===== src/rtl/hdlc_pkg.sv =====
// rtl/hdlc_pkg.sv - shared states, line patterns and CRC constants for the HDLC transmit framer
package hdlc_pkg;

    typedef enum logic [2:0] {
        ST_IDLE,
        ST_START_FLAG,
        ST_DATA,
        ST_FCS,
        ST_END_FLAG,
        ST_ABORT
    } tx_state_t;

    localparam logic [7:0]  HDLC_FLAG  = 8'h7E;
    localparam logic [7:0]  HDLC_ABORT = 8'hFE;
    localparam logic [2:0]  STUFF_RUN  = 3'd5;
    localparam logic [15:0] CRC_POLY   = 16'h1021;
    localparam logic [15:0] CRC_INIT   = 16'hFFFF;

    // The CRC shifts LSB first, so it needs the bit-reversed polynomial.
    function automatic logic [15:0] reflect16(input logic [15:0] v);
        logic [15:0] r;
        for (int i = 0; i < 16; i++) begin
            r[i] = v[15-i];
        end
        return r;
    endfunction

endpackage


===== src/rtl/hdlc_tx_crc16.sv =====
// rtl/hdlc_tx_crc16.sv - bit-serial reflected CRC-16-CCITT over unstuffed data bits
module hdlc_tx_crc16
    import hdlc_pkg::*;
(
    input  logic        clk,
    input  logic        rst,
    input  logic        clr,
    input  logic        en,
    input  logic        din,
    output logic [15:0] crc
);

    logic [15:0] crc_q, crc_d;
    logic        fb;

    always_comb begin
        crc_d = crc_q;
        fb    = crc_q[0] ^ din;
        if (clr) begin
            crc_d = CRC_INIT;
        end else if (en) begin
            crc_d = {1'b0, crc_q[15:1]} ^ (fb ? reflect16(CRC_POLY) : 16'h0000);
        end
    end

    always_ff @(posedge clk or posedge rst) begin
        if (rst) begin
            crc_q <= CRC_INIT;
        end else begin
            crc_q <= crc_d;
        end
    end

    assign crc = crc_q;

endmodule


===== src/rtl/hdlc_tx_framer.sv =====
// rtl/hdlc_tx_framer.sv - HDLC Tx bit framer: flags, zero insertion, abort, idle; FCS when HDLC_TX_FCS_EN
module hdlc_tx_framer
    import hdlc_pkg::*;
#(
    parameter int NUM_START_FLAGS = 1
) (
    input  logic       Clk,
    input  logic       Rst,
    input  logic       Tx_Start,
    input  logic [7:0] Tx_Byte,
    input  logic       Tx_ByteValid,
    input  logic       Tx_Last,
    output logic       Tx_ByteReady,
    input  logic       Tx_AbortReq,
    output logic       Tx,
    output logic       Tx_Busy,
    output logic       Tx_Done,
    output logic       Tx_AbortedTrans,
    output logic       Tx_Underrun
);

    localparam logic [1:0] LAST_FLAG = 2'(NUM_START_FLAGS - 1);

    // State, counter and shift register describe the bit currently on Tx.
    tx_state_t   state_q, state_d;
    logic [3:0]  cnt_q, cnt_d;
    logic [1:0]  flag_num_q, flag_num_d;
    logic [15:0] shreg_q, shreg_d;
    logic [2:0]  stuff_q, stuff_d;
    logic        last_q, last_d;
    logic        tx_q, tx_d;
    logic        done_q, done_d;
    logic        abrt_q, abrt_d;
    logic        undr_q, undr_d;
    logic        ready, byte_end, go_abort;
    logic [2:0]  nxt_idx;

`ifdef HDLC_TX_FCS_EN
    logic        crc_clr, crc_en, crc_din;
    logic [15:0] crc, fcs;

    hdlc_tx_crc16 u_crc (
        .clk (Clk),
        .rst (Rst),
        .clr (crc_clr),
        .en  (crc_en),
        .din (crc_din),
        .crc (crc)
    );

    assign fcs = ~crc;
`endif

    always_comb begin
        state_d    = state_q;
        cnt_d      = cnt_q;
        flag_num_d = flag_num_q;
        shreg_d    = shreg_q;
        stuff_d    = stuff_q;
        last_d     = last_q;
        tx_d       = tx_q;
        done_d     = 1'b0;
        abrt_d     = 1'b0;
        undr_d     = 1'b0;
`ifdef HDLC_TX_FCS_EN
        crc_clr    = 1'b0;
        crc_en     = 1'b0;
        crc_din    = 1'b0;
`endif
        nxt_idx  = cnt_q[2:0] + 3'd1;
        // A pending stuff bit holds off the end of the byte by one cycle.
        byte_end = (cnt_q == ((state_q == ST_FCS) ? 4'd15 : 4'd7)) && (stuff_q != STUFF_RUN);
        ready    = ((state_q == ST_START_FLAG) && (cnt_q == 4'd7) && (flag_num_q == LAST_FLAG))
                || ((state_q == ST_DATA) && byte_end && !last_q);
        go_abort = ((state_q == ST_START_FLAG) || (state_q == ST_DATA) || (state_q == ST_FCS))
                && (Tx_AbortReq || (ready && !Tx_ByteValid));

        if (go_abort) begin
            state_d = ST_ABORT;
            cnt_d   = 4'd0;
            stuff_d = 3'd0;
            tx_d    = HDLC_ABORT[0];
            undr_d  = ready && !Tx_ByteValid;
        end else if (ready) begin
            state_d = ST_DATA;
            cnt_d   = 4'd0;
            last_d  = Tx_Last;
            tx_d    = Tx_Byte[0];
            shreg_d = {9'd0, Tx_Byte[7:1]};
            if (!Tx_Byte[0]) begin
                stuff_d = 3'd0;
            end else if (state_q == ST_START_FLAG) begin
                stuff_d = 3'd1;
            end else begin
                stuff_d = stuff_q + 3'd1;
            end
`ifdef HDLC_TX_FCS_EN
            crc_en  = 1'b1;
            crc_din = Tx_Byte[0];
`endif
        end else begin
            case (state_q)
                ST_IDLE: begin
                    tx_d = 1'b1;
                    if (Tx_Start) begin
                        state_d    = ST_START_FLAG;
                        cnt_d      = 4'd0;
                        flag_num_d = 2'd0;
                        tx_d       = HDLC_FLAG[0];
`ifdef HDLC_TX_FCS_EN
                        crc_clr    = 1'b1;
`endif
                    end
                end
                ST_START_FLAG: begin
                    if (cnt_q == 4'd7) begin
                        cnt_d      = 4'd0;
                        flag_num_d = flag_num_q + 2'd1;
                        tx_d       = HDLC_FLAG[0];
                    end else begin
                        cnt_d = cnt_q + 4'd1;
                        tx_d  = HDLC_FLAG[nxt_idx];
                    end
                end
                ST_DATA, ST_FCS: begin
                    if (stuff_q == STUFF_RUN) begin
                        tx_d    = 1'b0;
                        stuff_d = 3'd0;
                    end else if (byte_end) begin
`ifdef HDLC_TX_FCS_EN
                        if (state_q == ST_DATA) begin
                            state_d = ST_FCS;
                            cnt_d   = 4'd0;
                            tx_d    = fcs[0];
                            shreg_d = {1'b0, fcs[15:1]};
                            stuff_d = fcs[0] ? stuff_q + 3'd1 : 3'd0;
                        end else begin
                            state_d = ST_END_FLAG;
                            cnt_d   = 4'd0;
                            stuff_d = 3'd0;
                            tx_d    = HDLC_FLAG[0];
                        end
`else
                        state_d = ST_END_FLAG;
                        cnt_d   = 4'd0;
                        stuff_d = 3'd0;
                        tx_d    = HDLC_FLAG[0];
`endif
                    end else begin
                        cnt_d   = cnt_q + 4'd1;
                        tx_d    = shreg_q[0];
                        shreg_d = {1'b0, shreg_q[15:1]};
                        stuff_d = shreg_q[0] ? stuff_q + 3'd1 : 3'd0;
`ifdef HDLC_TX_FCS_EN
                        crc_en  = (state_q == ST_DATA);
                        crc_din = shreg_q[0];
`endif
                    end
                end
                ST_END_FLAG: begin
                    done_d = (cnt_q == 4'd6);
                    if (cnt_q == 4'd7) begin
                        state_d = ST_IDLE;
                        tx_d    = 1'b1;
                    end else begin
                        cnt_d = cnt_q + 4'd1;
                        tx_d  = HDLC_FLAG[nxt_idx];
                    end
                end
                ST_ABORT: begin
                    abrt_d = (cnt_q == 4'd6);
                    if (cnt_q == 4'd7) begin
                        state_d = ST_IDLE;
                        tx_d    = 1'b1;
                    end else begin
                        cnt_d = cnt_q + 4'd1;
                        tx_d  = HDLC_ABORT[nxt_idx];
                    end
                end
                default: begin
                    state_d = ST_IDLE;
                    tx_d    = 1'b1;
                end
            endcase
        end
    end

    always_ff @(posedge Clk or posedge Rst) begin
        if (Rst) begin
            state_q    <= ST_IDLE;
            cnt_q      <= 4'd0;
            flag_num_q <= 2'd0;
            shreg_q    <= 16'd0;
            stuff_q    <= 3'd0;
            last_q     <= 1'b0;
            tx_q       <= 1'b1;
            done_q     <= 1'b0;
            abrt_q     <= 1'b0;
            undr_q     <= 1'b0;
        end else begin
            state_q    <= state_d;
            cnt_q      <= cnt_d;
            flag_num_q <= flag_num_d;
            shreg_q    <= shreg_d;
            stuff_q    <= stuff_d;
            last_q     <= last_d;
            tx_q       <= tx_d;
            done_q     <= done_d;
            abrt_q     <= abrt_d;
            undr_q     <= undr_d;
        end
    end

    assign Tx              = tx_q;
    assign Tx_Busy         = (state_q != ST_IDLE);
    assign Tx_ByteReady    = ready;
    assign Tx_Done         = done_q;
    assign Tx_AbortedTrans = abrt_q;
    assign Tx_Underrun     = undr_q;

endmodule


===== config.mk =====
export PLATFORM = asap7
export DESIGN_NAME = hdlc_tx_framer
export DESIGN_NICKNAME = d
export VERILOG_FILES = /design/src/rtl/hdlc_pkg.sv /design/src/rtl/hdlc_tx_crc16.sv /design/src/rtl/hdlc_tx_framer.sv
export SDC_FILE = /design/constraint.sdc
export NUM_CORES = 1
export LEC_CHECK = 0
export BUFFER_PORTS_ARGS = -buffer_cell BUFx4_ASAP7_75t_R
export CAP_MARGIN = 30
export CORE_AREA = 1.2 1.2 8.4 8.6
export CORNER = BC
export DETAILED_ROUTE_END_ITERATION = 6
export DIE_AREA = 0 0 9.6 9.8
export PLACE_DENSITY = 0.75
export REMOVE_ABC_BUFFERS = 1
export SYNTH_ARGS = -nofsm -noshare
export SYNTH_HDL_FRONTEND = slang
export SYNTH_SLANG_ARGS = --single-unit

===== constraint.sdc =====
# times in ps, capacitances in fF
create_clock -name Clk -period 615 [get_ports Clk]
set_clock_uncertainty 20 [all_clocks]
set_input_delay 61.5 -clock Clk [delete_from_list [all_inputs] [get_ports Clk]]
set_output_delay 61.5 -clock Clk [all_outputs]
set_load 5 [all_outputs]

======== Word-level counts from Yosys, hierarchy flattened ========
Memories as Yosys holds them, arrays and structs flattened.
Cells that the tools add are included.
W data, S select, Z words.
storage, ports and cells
  bits in registers ....................... 33
  bits in latches ......................... 0
  RAM bits ................................ 0
  bits in read-only memories .............. 16
  logic and storage cells ................. 115
  memories kept ........................... 2
cells by class
  add/sub/neg operators ................... 4
  multiply operators ...................... 0
  div/mod/pow operators ................... 0
  magnitude comparators ................... 1
  equality and inequality tests ........... 20
  shifts and indexed selects .............. 0
  mux-type cells .......................... 49
  bitwise gates (word level) .............. 2
  reductions and logical operators ........ 27
memory list
  name              words  bits a word  rd ports  clocked after Yosys merged registers in  wr ports  RTL line               RTL
  (name not given)  8      1            1         0                                        0         hdlc_tx_framer.sv:177  tx_d = HDLC_ABORT[nxt_idx];
  (name not given)  8      1            1         0                                        0         hdlc_tx_framer.sv:167  tx_d = HDLC_FLAG[nxt_idx];
operators with widths
  kind                   number
  $mux W16               4
  $mux W3                14
  $mux W4                8
  $mux W1                17
  $ne A4 B4 Y1 const B   4
  $pmux W4 S4            1
  $pmux W3 S4            1
  $reduce_and A5 Y1      2
  $eq A3 B3 Y1 const B   3
  $eq A4 B3 Y1 const B   2
  $reduce_and A4 Y1      2
  $logic_and A1 B1 Y1    7
  $add A3 B1 Y3 const B  2
  $eq A3 B2 Y1 const B   2
  $ne A2 B2 Y1 const B   3
  $ne A3 B3 Y1 const B   2
  $reduce_bool A3 Y1     2
  $reduce_bool A6 Y1     1
  $pmux W1 S5            1
  $add A4 B1 Y4 const B  1
  $eq A4 B4 Y1           1
  $logic_or A1 B1 Y1     4
  $lt A3 B4 Y1 const B   1
  $mux W2                2
  other kinds (12)       16

======== Longest topological paths before layout ========
Gate-level depths: netlist (run 1).
  depth after elaboration ................. 12
  depth in mapped cells ................... 8
  gate-level depth less buffers ........... 7

======== Worst setup path after synthesis (run 1) ========
OpenSTA, ideal clock, no wires.
  path kind ............................... reg2out
  start point ............................. register state_q[0]
  end point ............................... output Tx_ByteReady
  arrival ................................. 154.6 ps
  data required time ...................... 533.5 ps
  setup slack ............................. 378.9 ps
  cell stages (with the launch flop) ...... 6
  path buffers ............................ 1
  cell sequence ........................... DFFASRHQNx1 BUFx3 AND5x1 NAND2x2 AND2x4 INVx3
on the way
  longest elaborated chain between the ends .. 7
  elaborated cells on any way between the ends .. 11
  those cells by class .................... 4 x eq/ne; 1 x mux; 6 x reduce/logical
ends and longest elaborated chain
  item                               RTL line               RTL
  start, declared                    hdlc_tx_framer.sv:25   tx_state_t state_q, state_d;
  start signal, assigned             hdlc_tx_framer.sv:201  state_q <= state_d;
  $eq A3 B2 Y1                       hdlc_tx_framer.sv:72   byte_end = (cnt_q == ((state_q == ST_FCS) ? 4'd15 : 4'd7)) && (stuff_q != STUFF_RUN);
  $mux W4                            hdlc_tx_framer.sv:72
  $eq A4 B4 Y1                       hdlc_tx_framer.sv:72
  $logic_and A1 B1 Y1                hdlc_tx_framer.sv:72
  $logic_and A1 B1 Y1 (2 in series)  hdlc_tx_framer.sv:74   || ((state_q == ST_DATA) && byte_end && !last_q);
  $logic_or A1 B1 Y1 *               hdlc_tx_framer.sv:74
  end, declared                      hdlc_tx_framer.sv:13   output logic Tx_ByteReady,
Every way passes the cells marked *; elsewhere a longest branch is shown, timed or not.

======== Final worst setup path (run 1) ========
  start point ............................. register state_q[2]
  end point ............................... output Tx_ByteReady
The elaborated chain is that of the path after synthesis.

==> impl_metrics.yaml, run 1 <==
drt:
  post_drt_wl_per_cell_um: 1.85
  detail_route.iter0.violations: 74
  dr.pass1.iters: 3
  wl_um: 549
  routed_via_density: 7.02
  drc: 0
  dr_total_vias: 2084
  ant_nets: 0
floorplanning:
  start_util_pct: 55.1
  pin_count: 20
  fp.dieH_um: 9.80
  dieArea_um2: 94.1
  rows: 26
  fp.dieW_um: 9.60
  core_um2: 50.0
sta:
  max_freq_ghz: 2.76
  grt_setup_unrepaired: "no"
  hold_viol: 0
  finalMaxSlewViolations: 0
  setup_viol: 0
  min_period_ps: 362
  timing.setup.tns_ps: 0
  slew_headroom_pct: 53.0
  post-route-period-util_pct: 58.8
  worst_slew_pin_slew_ps: 150
critical_path:
  max_stage_delay_ps: 91
  worstPathArrival_ps: 280
  crit_path_cell_trace: "INVx1 -> OR3x1 -> OR2x2 -> AND2x4 -> INVx3 -> BUFx4"
  worst_setup_path_end_kind: "output port"
  required_ps: 534
  path_max_fanout: 20
  crit_type: "reg2out"
  crit_buf_inv: 3
  slowest_stage: "DFFASRHQNx1"
  crit_family: "flip-flops"
  cp-start-kind: "flop"
place:
  place_inst: 293
  gp_congestion: 0.531
  io_buffers: 19
  place_area_um2: 30.8
  hpwl_um: 424
yosys:
  ys.warnings.count: 1
  synth_cell_types: 40
  yosys.area.top_type: "DFFASRHQNx1"
  ys_top_cells_by_area: "DFFASRHQNx1 (33%), AO21x1 (5.1%), OA21x2 (4.8%), AND3x1 (4.4%), INVx1 (4.0%)"
  synth_top_area_share_pct: 33.0
  ys_seq_elements: 24
  ys_seq_area_share_pct: 33.0
  syn_area_um2: 27.6
  syn_inst: 209
  synth_area_per_cell_um2: 0.132
cells_and_area:
  final_common_cell: "INVx1"
  drive_gt1_share_pct: 32.2
  regArea_um2: 9.10
  finish.utilization_pct: 62.2
  fill_cells: 313
  final_cell_mix: "INVx1 (25), DFFASRHQNx1 (24), TIEHIx1 (24)"
  multi_input_area_um2: 15.9
  nets: 260
  insertedDiodeCount: 0
  instances_no_fill: 297
  fin_area_um2: 31.1
  syn_to_final_growth_pct: 12.9
clocking:
  cts_buffer_depth: 2
  h-tree-depth: 1
  clk_pin_slew_ps: 32
  cts-root-buf: "BUFx2"
  cts_tree: "built"
  cts_buffers: 3
  clock_latency_ps: 37
  postCtsResizedCells: 0
  postCtsHoldBufs: 0
  clock_sinks: 24
  postCtsSetupRepairBufs: 0
global_routing:
  grt_use_m2_pct: 17.2
  grt-ovfl-total: 0
  grt_max_degree: 25
  grtUsagem4_pct: 1.56
  use_m3_pct: 14.5
  grt_pass1_vias: 1839
  grt_first_pass_wirelength_um: 885
  grt_util_all_layers_pct: 7.30
  top_usage_layer: "M2"
power:
  p_leak_nw: 17.7
  power.density_mw_per_mm2: 10100
  ir_worst_vdd_uv: 1850
  total_power_uw: 315
job:
  drv_cap: 0
outcome:
  outcome: "completed"
min_path:
  hold_class: "in2reg"
-- state kept, by name (all words and copies together) (netlist names) --
register and flops:
flag_num_q 2, stuff_q 3, Tx 1, Tx_AbortedTrans 1, Tx_Done 1, shreg_q 7, Tx_Underrun 1, last_q 1
cnt_q 4, state_q 3
-- where the power goes --
part	total (mW)	switching [mW]	internal (mW)
Clock	0.0269	0.0192	0.00767
Combinational	0.178	0.0846	0.0932
Sequential	0.110	0.0341	0.0758
-- routing by layer --
layer  vias up  routed length, um  share of wire [%]
M1         790                  -                  -
M2        1145                204                 37
M3         133                279                 51
M4          16                 50                9.1
M5           0                 14                2.6
M6           0                  0                  0
M7           -                  0                  0
-- area by class of cell --
class                      instances  share of cell area (%)
clock buffer                       3                   0.703
clock inverter                     1                   0.234
inverter                          28                    4.22
multi-input combinational        146                    51.1
sequential                        24                    29.2
tap                               52                    4.87
tie                               24                    3.37
timing repair buffer              19                    6.23
-- cell families after synthesis --
logic type / share of synthesized area, %
simple gates: 34.7
other cells: 0.159
buf+inv: 9.10
flops: 33.0
compound gates: 21.3
xor+xnor: 1.75
-- worst paths after layout --
| path | from | end | depth (start not counted) | slack (ps) |
|---|---|---|---|---|
| setup / recovery | state_q[2] | Tx_ByteReady | 6 | 253 |
| max in group asynchronous | Rst | Tx | 2 | 481 |
| hold reg to reg | shreg_q[6] | shreg_q[6] | 2 | 28 |
| min in group asynchronous | Rst | shreg_q[4] | 2 | 41 |
| hold / removal | Tx_Byte[7] | shreg_q[6] | 2 | 21 |
| setup reg to reg | state_q[2] | shreg_q[1] | 7 | 333 |
-- worst register-to-register path: stages, from the launching register on --
cell and delay [ps]:
DFFASRHQNx1 91, INVx1 26, OR3x1 33, OR2x2 33
AND2x4 25, INVx3 12, AO21x1 17, OA21x2 15
-- per-stage QoR --
stage / setup slack (ps) / hold slack, ps
floorplan: 336 / 24.9
global placement: 305 / 26.8
detailed placement: 301 / 27.2
CTS: 256 / 20.1
global route: 242 / 18.0
finish: 253 / 20.5
-- Yosys cell counts, drive strengths merged --
master and instances:
AO21 17, TIEHI 1, OAI21 3, XNOR2 3, AOI22 1, OA21 13, AND4 10, OR4 4
NOR3 3, AO211 1, AO221 1, DFFASRHQN 24, AND5 7, OR2 4, INV 28, OR5 1
NAND2 11, AOI21 3, OR3 13, BUF 10, AND2 17, NOR2 7, OA31 1, AOI211 3
OA211 3, AO32 6, AND3 14
(Power assumes the default switching activity.)
==> run 2: changes to the inputs <==
==> constraint.sdc (replaced) <==
# times in ps, capacitances in fF
create_clock -name Clk -period 380 [get_ports Clk]
set_clock_uncertainty 20 [all_clocks]
set_input_delay 38 -clock Clk [delete_from_list [all_inputs] [get_ports Clk]]
set_output_delay 38 -clock Clk [all_outputs]
set_load 5 [all_outputs]
==> impl_metrics.yaml, run 2 (synthesis gave the netlist of run 1 again) <==
cells_and_area:
  final_common_cell: "INVx1"
  largest_reg_flops: 7
  drive_gt1_share_pct: 32.8
  fill_cells: 276
  nets: 262
  final_cell_mix: "INVx1 (25), DFFASRHQNx1 (24), TIEHIx1 (24)"
  largest_register: "shreg_q"
  insertedDiodeCount: 0
  instances_no_fill: 299
  syn_to_final_growth_pct: 13.9
  largest_registers: "shreg_q x7, cnt_q x4"
sta:
  worst_slew_pin_slew_ps: 151
  hold_viol: 0
  post-route-period-util_pct: 84.3
  worst_slack_ps: 59.7
  setup_viol: 0
  hold_slack_ps: 7.82
  slew_headroom_pct: 52.8
  timing.setup.tns_ps: 0
  min_period_ps: 320
  grt_setup_unrepaired: "no"
  max_freq_ghz: 3.12
  finalMaxSlewViolations: 0
place:
  place_inst: 294
  gp_congestion: 0.532
  hpwl_um: 425
  io_buffers: 19
  detailedPlace.worstSlack_ps: 107
min_path:
  hold_class: "in2reg"
critical_path:
  crit_type: "reg2out"
  required_ps: 322
  cp-start-kind: "flop"
  worst_setup_path_end_kind: "output port"
  worstPathArrival_ps: 262
  path_max_fanout: 12
drt:
  ant_nets: 0
  wl_m2_um: 207
  dr_total_vias: 2101
  m4_length_um: 47
  dr.pass1.iters: 3
  wl_um: 555
  routed_via_density: 7.03
  detail_route.iter0.violations: 99
  drc: 0
  post_drt_wl_per_cell_um: 1.86
  dr_wl_m3_um: 282
power:
  ir_worst_vdd_uv: 2890
  power.density_mw_per_mm2: 16600
  p_leak_nw: 17.9
clocking:
  postCtsResizedCells: 0
  cts_buffers: 3
  cts-root-buf: "BUFx2"
  postCtsSetupRepairBufs: 0
  clk_pin_slew_ps: 33
  cts_buffer_depth: 2
  clock_sinks: 24
  cts_tree: "built"
  h-tree-depth: 1
  clock_latency_ps: 38
floorplanning:
  start_util_pct: 55.1
  core_um2: 50.0
  fp.dieW_um: 9.60
  pin_count: 20
  rows: 26
  dieArea_um2: 94.1
  fp.dieH_um: 9.80
outcome:
  outcome: "completed"
global_routing:
  grt_first_pass_wirelength_um: 875
  grt_pass1_vias: 1845
  grt_util_all_layers_pct: 7.35
  grt_max_degree: 25
  grt-ovfl-total: 0
job:
  drv_cap: 0
## run 2: final timing paths
check	start	to	slack, ps	cells after the start
worst min register to register	shreg_q[6]	shreg_q[6]	28	2
min in group asynchronous	Rst	shreg_q[3]	18	2
max in group asynchronous	Rst	Tx	268	2
worst max register to register	state_q[0]	state_q[2]	107	6
worst min-delay path	Tx_Byte[7]	shreg_q[6]	8	3
worst max-delay path	state_q[1]	Tx_ByteReady	60	6
## run 2: layout make-up
type | count | area, um^2 | share of cell area, %
tie cells | 24 | 1.05 | 3.35
clock buffers | 4 | 0.394 | 1.25
inverters | 28 | 1.31 | 4.18
multi-input cells | 146 | 15.9 | 50.7
flip-flops and latches | 24 | 9.10 | 29.0
repair buffers | 21 | 2.10 | 6.69
well taps | 52 | 1.52 | 4.83
## run 2: metal layers
| layer | share of wire [%] | GRT usage (%) |
|---|---|---|
| M2 | 37 | 16.9 |
| M3 | 51 | 14.9 |
| M4 | 8.5 | 1.33 |
| M5 | 3.1 | 2.34 |
| M6 | 0 | 0 |
| M7 | 0 | 0 |
## run 2: critical path: stages (launching register included)
cell	delay [ps]
DFFASRHQNx1	75
INVx2	23
OR3x1	32
OR2x2	32
AND2x4	24
INVx3	11
BUFx4	24
## run 2: power by group
part	leakage [nW]	internal (mW)	switching [mW]
sequential	2.55	0.123	0.0439
clock	0.283	0.0227	0.0286
combinational	15.1	0.153	0.151
## run 2: per-stage QoR
step	utilization (%)	total power, mW	cell area [um^2]
CTS	62.7	0.521	31.4
floorplan	-	0.423	27.4
detailed placement	61.8	0.470	30.9
finish	62.7	0.521	31.4
global route	62.7	0.540	31.4
global placement	61.8	0.468	30.9
## run 2: timing repair
action / CTS / global route
hold buffers: 1 / 0
endpoints found under the hold margin: 1 / 0
setup endpoints to repair: 0 / 0
==> run 3: changes to the inputs <==
--- a/config.mk
+++ b/config.mk
@@ -5,12 +5,13 @@
 export SDC_FILE = /design/constraint.sdc
 export NUM_CORES = 1
 export LEC_CHECK = 0
+export ABC_AREA = 1
 export BUFFER_PORTS_ARGS = -buffer_cell BUFx4_ASAP7_75t_R
 export CAP_MARGIN = 30
-export CORE_AREA = 1.2 1.2 8.4 8.6
+export CORE_AREA = 1.2 1.2 8.2 8.4
 export CORNER = BC
 export DETAILED_ROUTE_END_ITERATION = 6
-export DIE_AREA = 0 0 9.6 9.8
+export DIE_AREA = 0 0 9.4 9.6
 export PLACE_DENSITY = 0.75
 export REMOVE_ABC_BUFFERS = 1
 export SYNTH_ARGS = -nofsm -noshare
==> constraint.sdc (replaced) <==
# times in ps, capacitances in fF
create_clock -name Clk -period 320 [get_ports Clk]
set_clock_uncertainty 20 [all_clocks]
set_input_delay 32 -clock Clk [delete_from_list [all_inputs] [get_ports Clk]]
set_output_delay 32 -clock Clk [all_outputs]
set_load 5 [all_outputs]
==> impl_metrics.yaml, run 3 <==
clocking:
  cts_tree: "built"
  clk_pin_slew_ps: 32
  h-tree-depth: 1
  clock_sinks: 24
  cts_buffer_depth: 2
  cts_buffers: 3
  clock_latency_ps: 38
  cts-root-buf: "BUFx2"
sta:
  timing.setup.tns_ps: 0
  max_freq_ghz: 3.24
  min_period_ps: 309
  hold_viol: 0
  setup_viol: 0
  finalMaxSlewViolations: 0
  grt_setup_unrepaired: "no"
  worst_slew_pin_slew_ps: 154
  slew_headroom_pct: 51.8
  post-route-period-util_pct: 96.6
power:
  comb_power_share_pct: 57.9
  internal-power_uw: 346
  p_leak_nw: 16.8
  p_seq_share_pct: 32.3
  power.density_mw_per_mm2: 19900
  clkPwrFrac_pct: 9.8
  switching_share_pct: 44.4
  ir_worst_vdd_uv: 3300
  p_sw_uw: 277
critical_path:
  required_ps: 268
  cp-start-kind: "flop"
  crit_type: "reg2out"
  path_max_fanout: 10
  worst_setup_path_end_kind: "output port"
  worstPathArrival_ps: 257
global_routing:
  grt-ovfl-total: 0
  grt_max_degree: 25
  grt_first_pass_wirelength_um: 787
  grt_util_all_layers_pct: 6.85
  grt_pass1_vias: 1750
cells_and_area:
  syn_to_final_growth_pct: 20.7
  finish.utilization_pct: 64.5
  largest_registers: "shreg_q x7, cnt_q x4"
  drive_gt1_share_pct: 28.2
  largest_reg_flops: 7
  insertedDiodeCount: 0
  final_common_cell: "OAI21x1"
  largest_register: "shreg_q"
  nets: 267
  final_cell_mix: "OAI21x1 (32), DFFASRHQNx1 (24), TIEHIx1 (24)"
yosys:
  yosys.area.top_type: "DFFASRHQNx1"
  synth_top_area_share_pct: 35.1
  synth_most_common_cell: "OAI21x1"
  ys_top_cells_by_area: "DFFASRHQNx1 (35%), OAI21x1 (14%), NAND2x1 (7.4%), NOR2x1 (6.4%), AO21x1 (4.4%)"
  ys_seq_elements: 24
  syn_inst: 196
  synth_cell_types: 29
  synth_top_flop_cell: "DFFASRHQNx1"
  ys_seq_area_share_pct: 35.1
  syn_area_um2: 25.9
  synthArstFlopShare_pct: 100
  synth_area_per_cell_um2: 0.132
  ys.warnings.count: 1
  yosys-top-cells-count: "OAI21x1 (32), DFFASRHQNx1 (24), NAND2x1 (22)"
floorplanning:
  rows: 26
  pin_count: 20
  start_util_pct: 53.4
  core_um2: 48.5
  fp.dieH_um: 9.60
  dieArea_um2: 90.2
  fp.dieW_um: 9.40
drt:
  detail_route.iter0.violations: 56
  wl_um: 473
  drc: 0
  routed_via_density: 6.15
  ant_nets: 0
  post_drt_wl_per_cell_um: 1.56
  dr.pass1.iters: 3
  dr_total_vias: 1871
place:
  io_buffers: 19
  hpwl_um: 381
  gp_congestion: 0.519
job:
  drv_cap: 0
outcome:
  outcome: "completed"
min_path:
  hold_class: "in2reg"
-- run 3: path summary, 6_finish.rpt --
kind                       depth (start not counted)             to       start  slack (ps)
max reg2reg                                        9  flag_num_q[0]  stuff_q[0]          27
min                                                4     shreg_q[4]  Tx_Byte[5]           2
max                                                7   Tx_ByteReady  stuff_q[0]          11
min reg2reg                                        2     shreg_q[5]  shreg_q[5]          27
min in group asynchronous                          2     shreg_q[2]         Rst          11
max in group asynchronous                          2             Tx         Rst         207
-- run 3: power groups by stage --
stage / clock [mW] / combinational (mW) / sequential [mW]
floorplan: 0 / 0.294 / 0.210
global placement: 0 / 0.347 / 0.208
detailed placement: 0 / 0.348 / 0.209
CTS: 0.0622 / 0.351 / 0.205
global route: 0.0656 / 0.376 / 0.205
finish: 0.0612 / 0.361 / 0.201
-- run 3: cells by family (layout without fill, tap and decap cells) --
| family | after synthesis | in the layout | share of synthesized area [%] |
|---|---|---|---|
| AOI/OAI and AO/OA | 60 | 60 | 25.1 |
| other | 1 | 24 | 0.169 |
| xor gates and xnor gates | 4 | 4 | 2.47 |
| DFF | 24 | 24 | 35.1 |
| buffers and inverters | 34 | 67 | 8.32 |
| and+or+nand+nor | 73 | 73 | 28.9 |
-- run 3: what timing repair did --
action | 4_1_cts | 5_1_grt
setup buffers | 0 | 2
hold buffers | 6 | 3
gates resized for setup | 0 | 0
setup endpoints to repair | 0 | 1
endpoints found under the hold margin | 3 | 3
-- run 3: metrics by stage --
step	std cells	hold WS, ps	instance area (um^2)	total power, mW	setup WS (ps)
after detailed placement	289	26.9	30.1	0.557	34.5
after global placement	289	26.2	30.1	0.555	37.1
after global routing	304	0.749	31.3	0.646	1.32
after floorplan	214	7.75	26.3	0.504	28.7
final	304	1.79	31.3	0.623	10.9
after CTS	299	0.127	30.9	0.618	10.7
-- run 3: layout make-up --
type	instances	area (um^2)
fill	293	17.2
multi-input combinational	137	14.6
sequential	24	9.10
timing repair buffer	34	3.12
tap	52	1.52
inverter	29	1.49
tie	24	1.05
clock buffer	4	0.394
-- run 3: worst max-delay path, stage by stage, from the launching register on --
cell	delay (ps)
DFFASRHQNx1	63
INVx2	12
NAND2x1	17
NOR2x2	16
NOR2x1	18
NAND3x1	14
OAI21x1	38
BUFx4	36
-- run 3: layer usage --
layer / routed length, um / vias up / global-route usage [%]
M1: - / 729 / -
M2: 176 / 1033 / 14.7
M3: 238 / 92 / 14.5
M4: 39 / 17 / 1.72
M5: 18 / 0 / 2.22
M6: 0 / 0 / 0
M7: 0 / - / 0
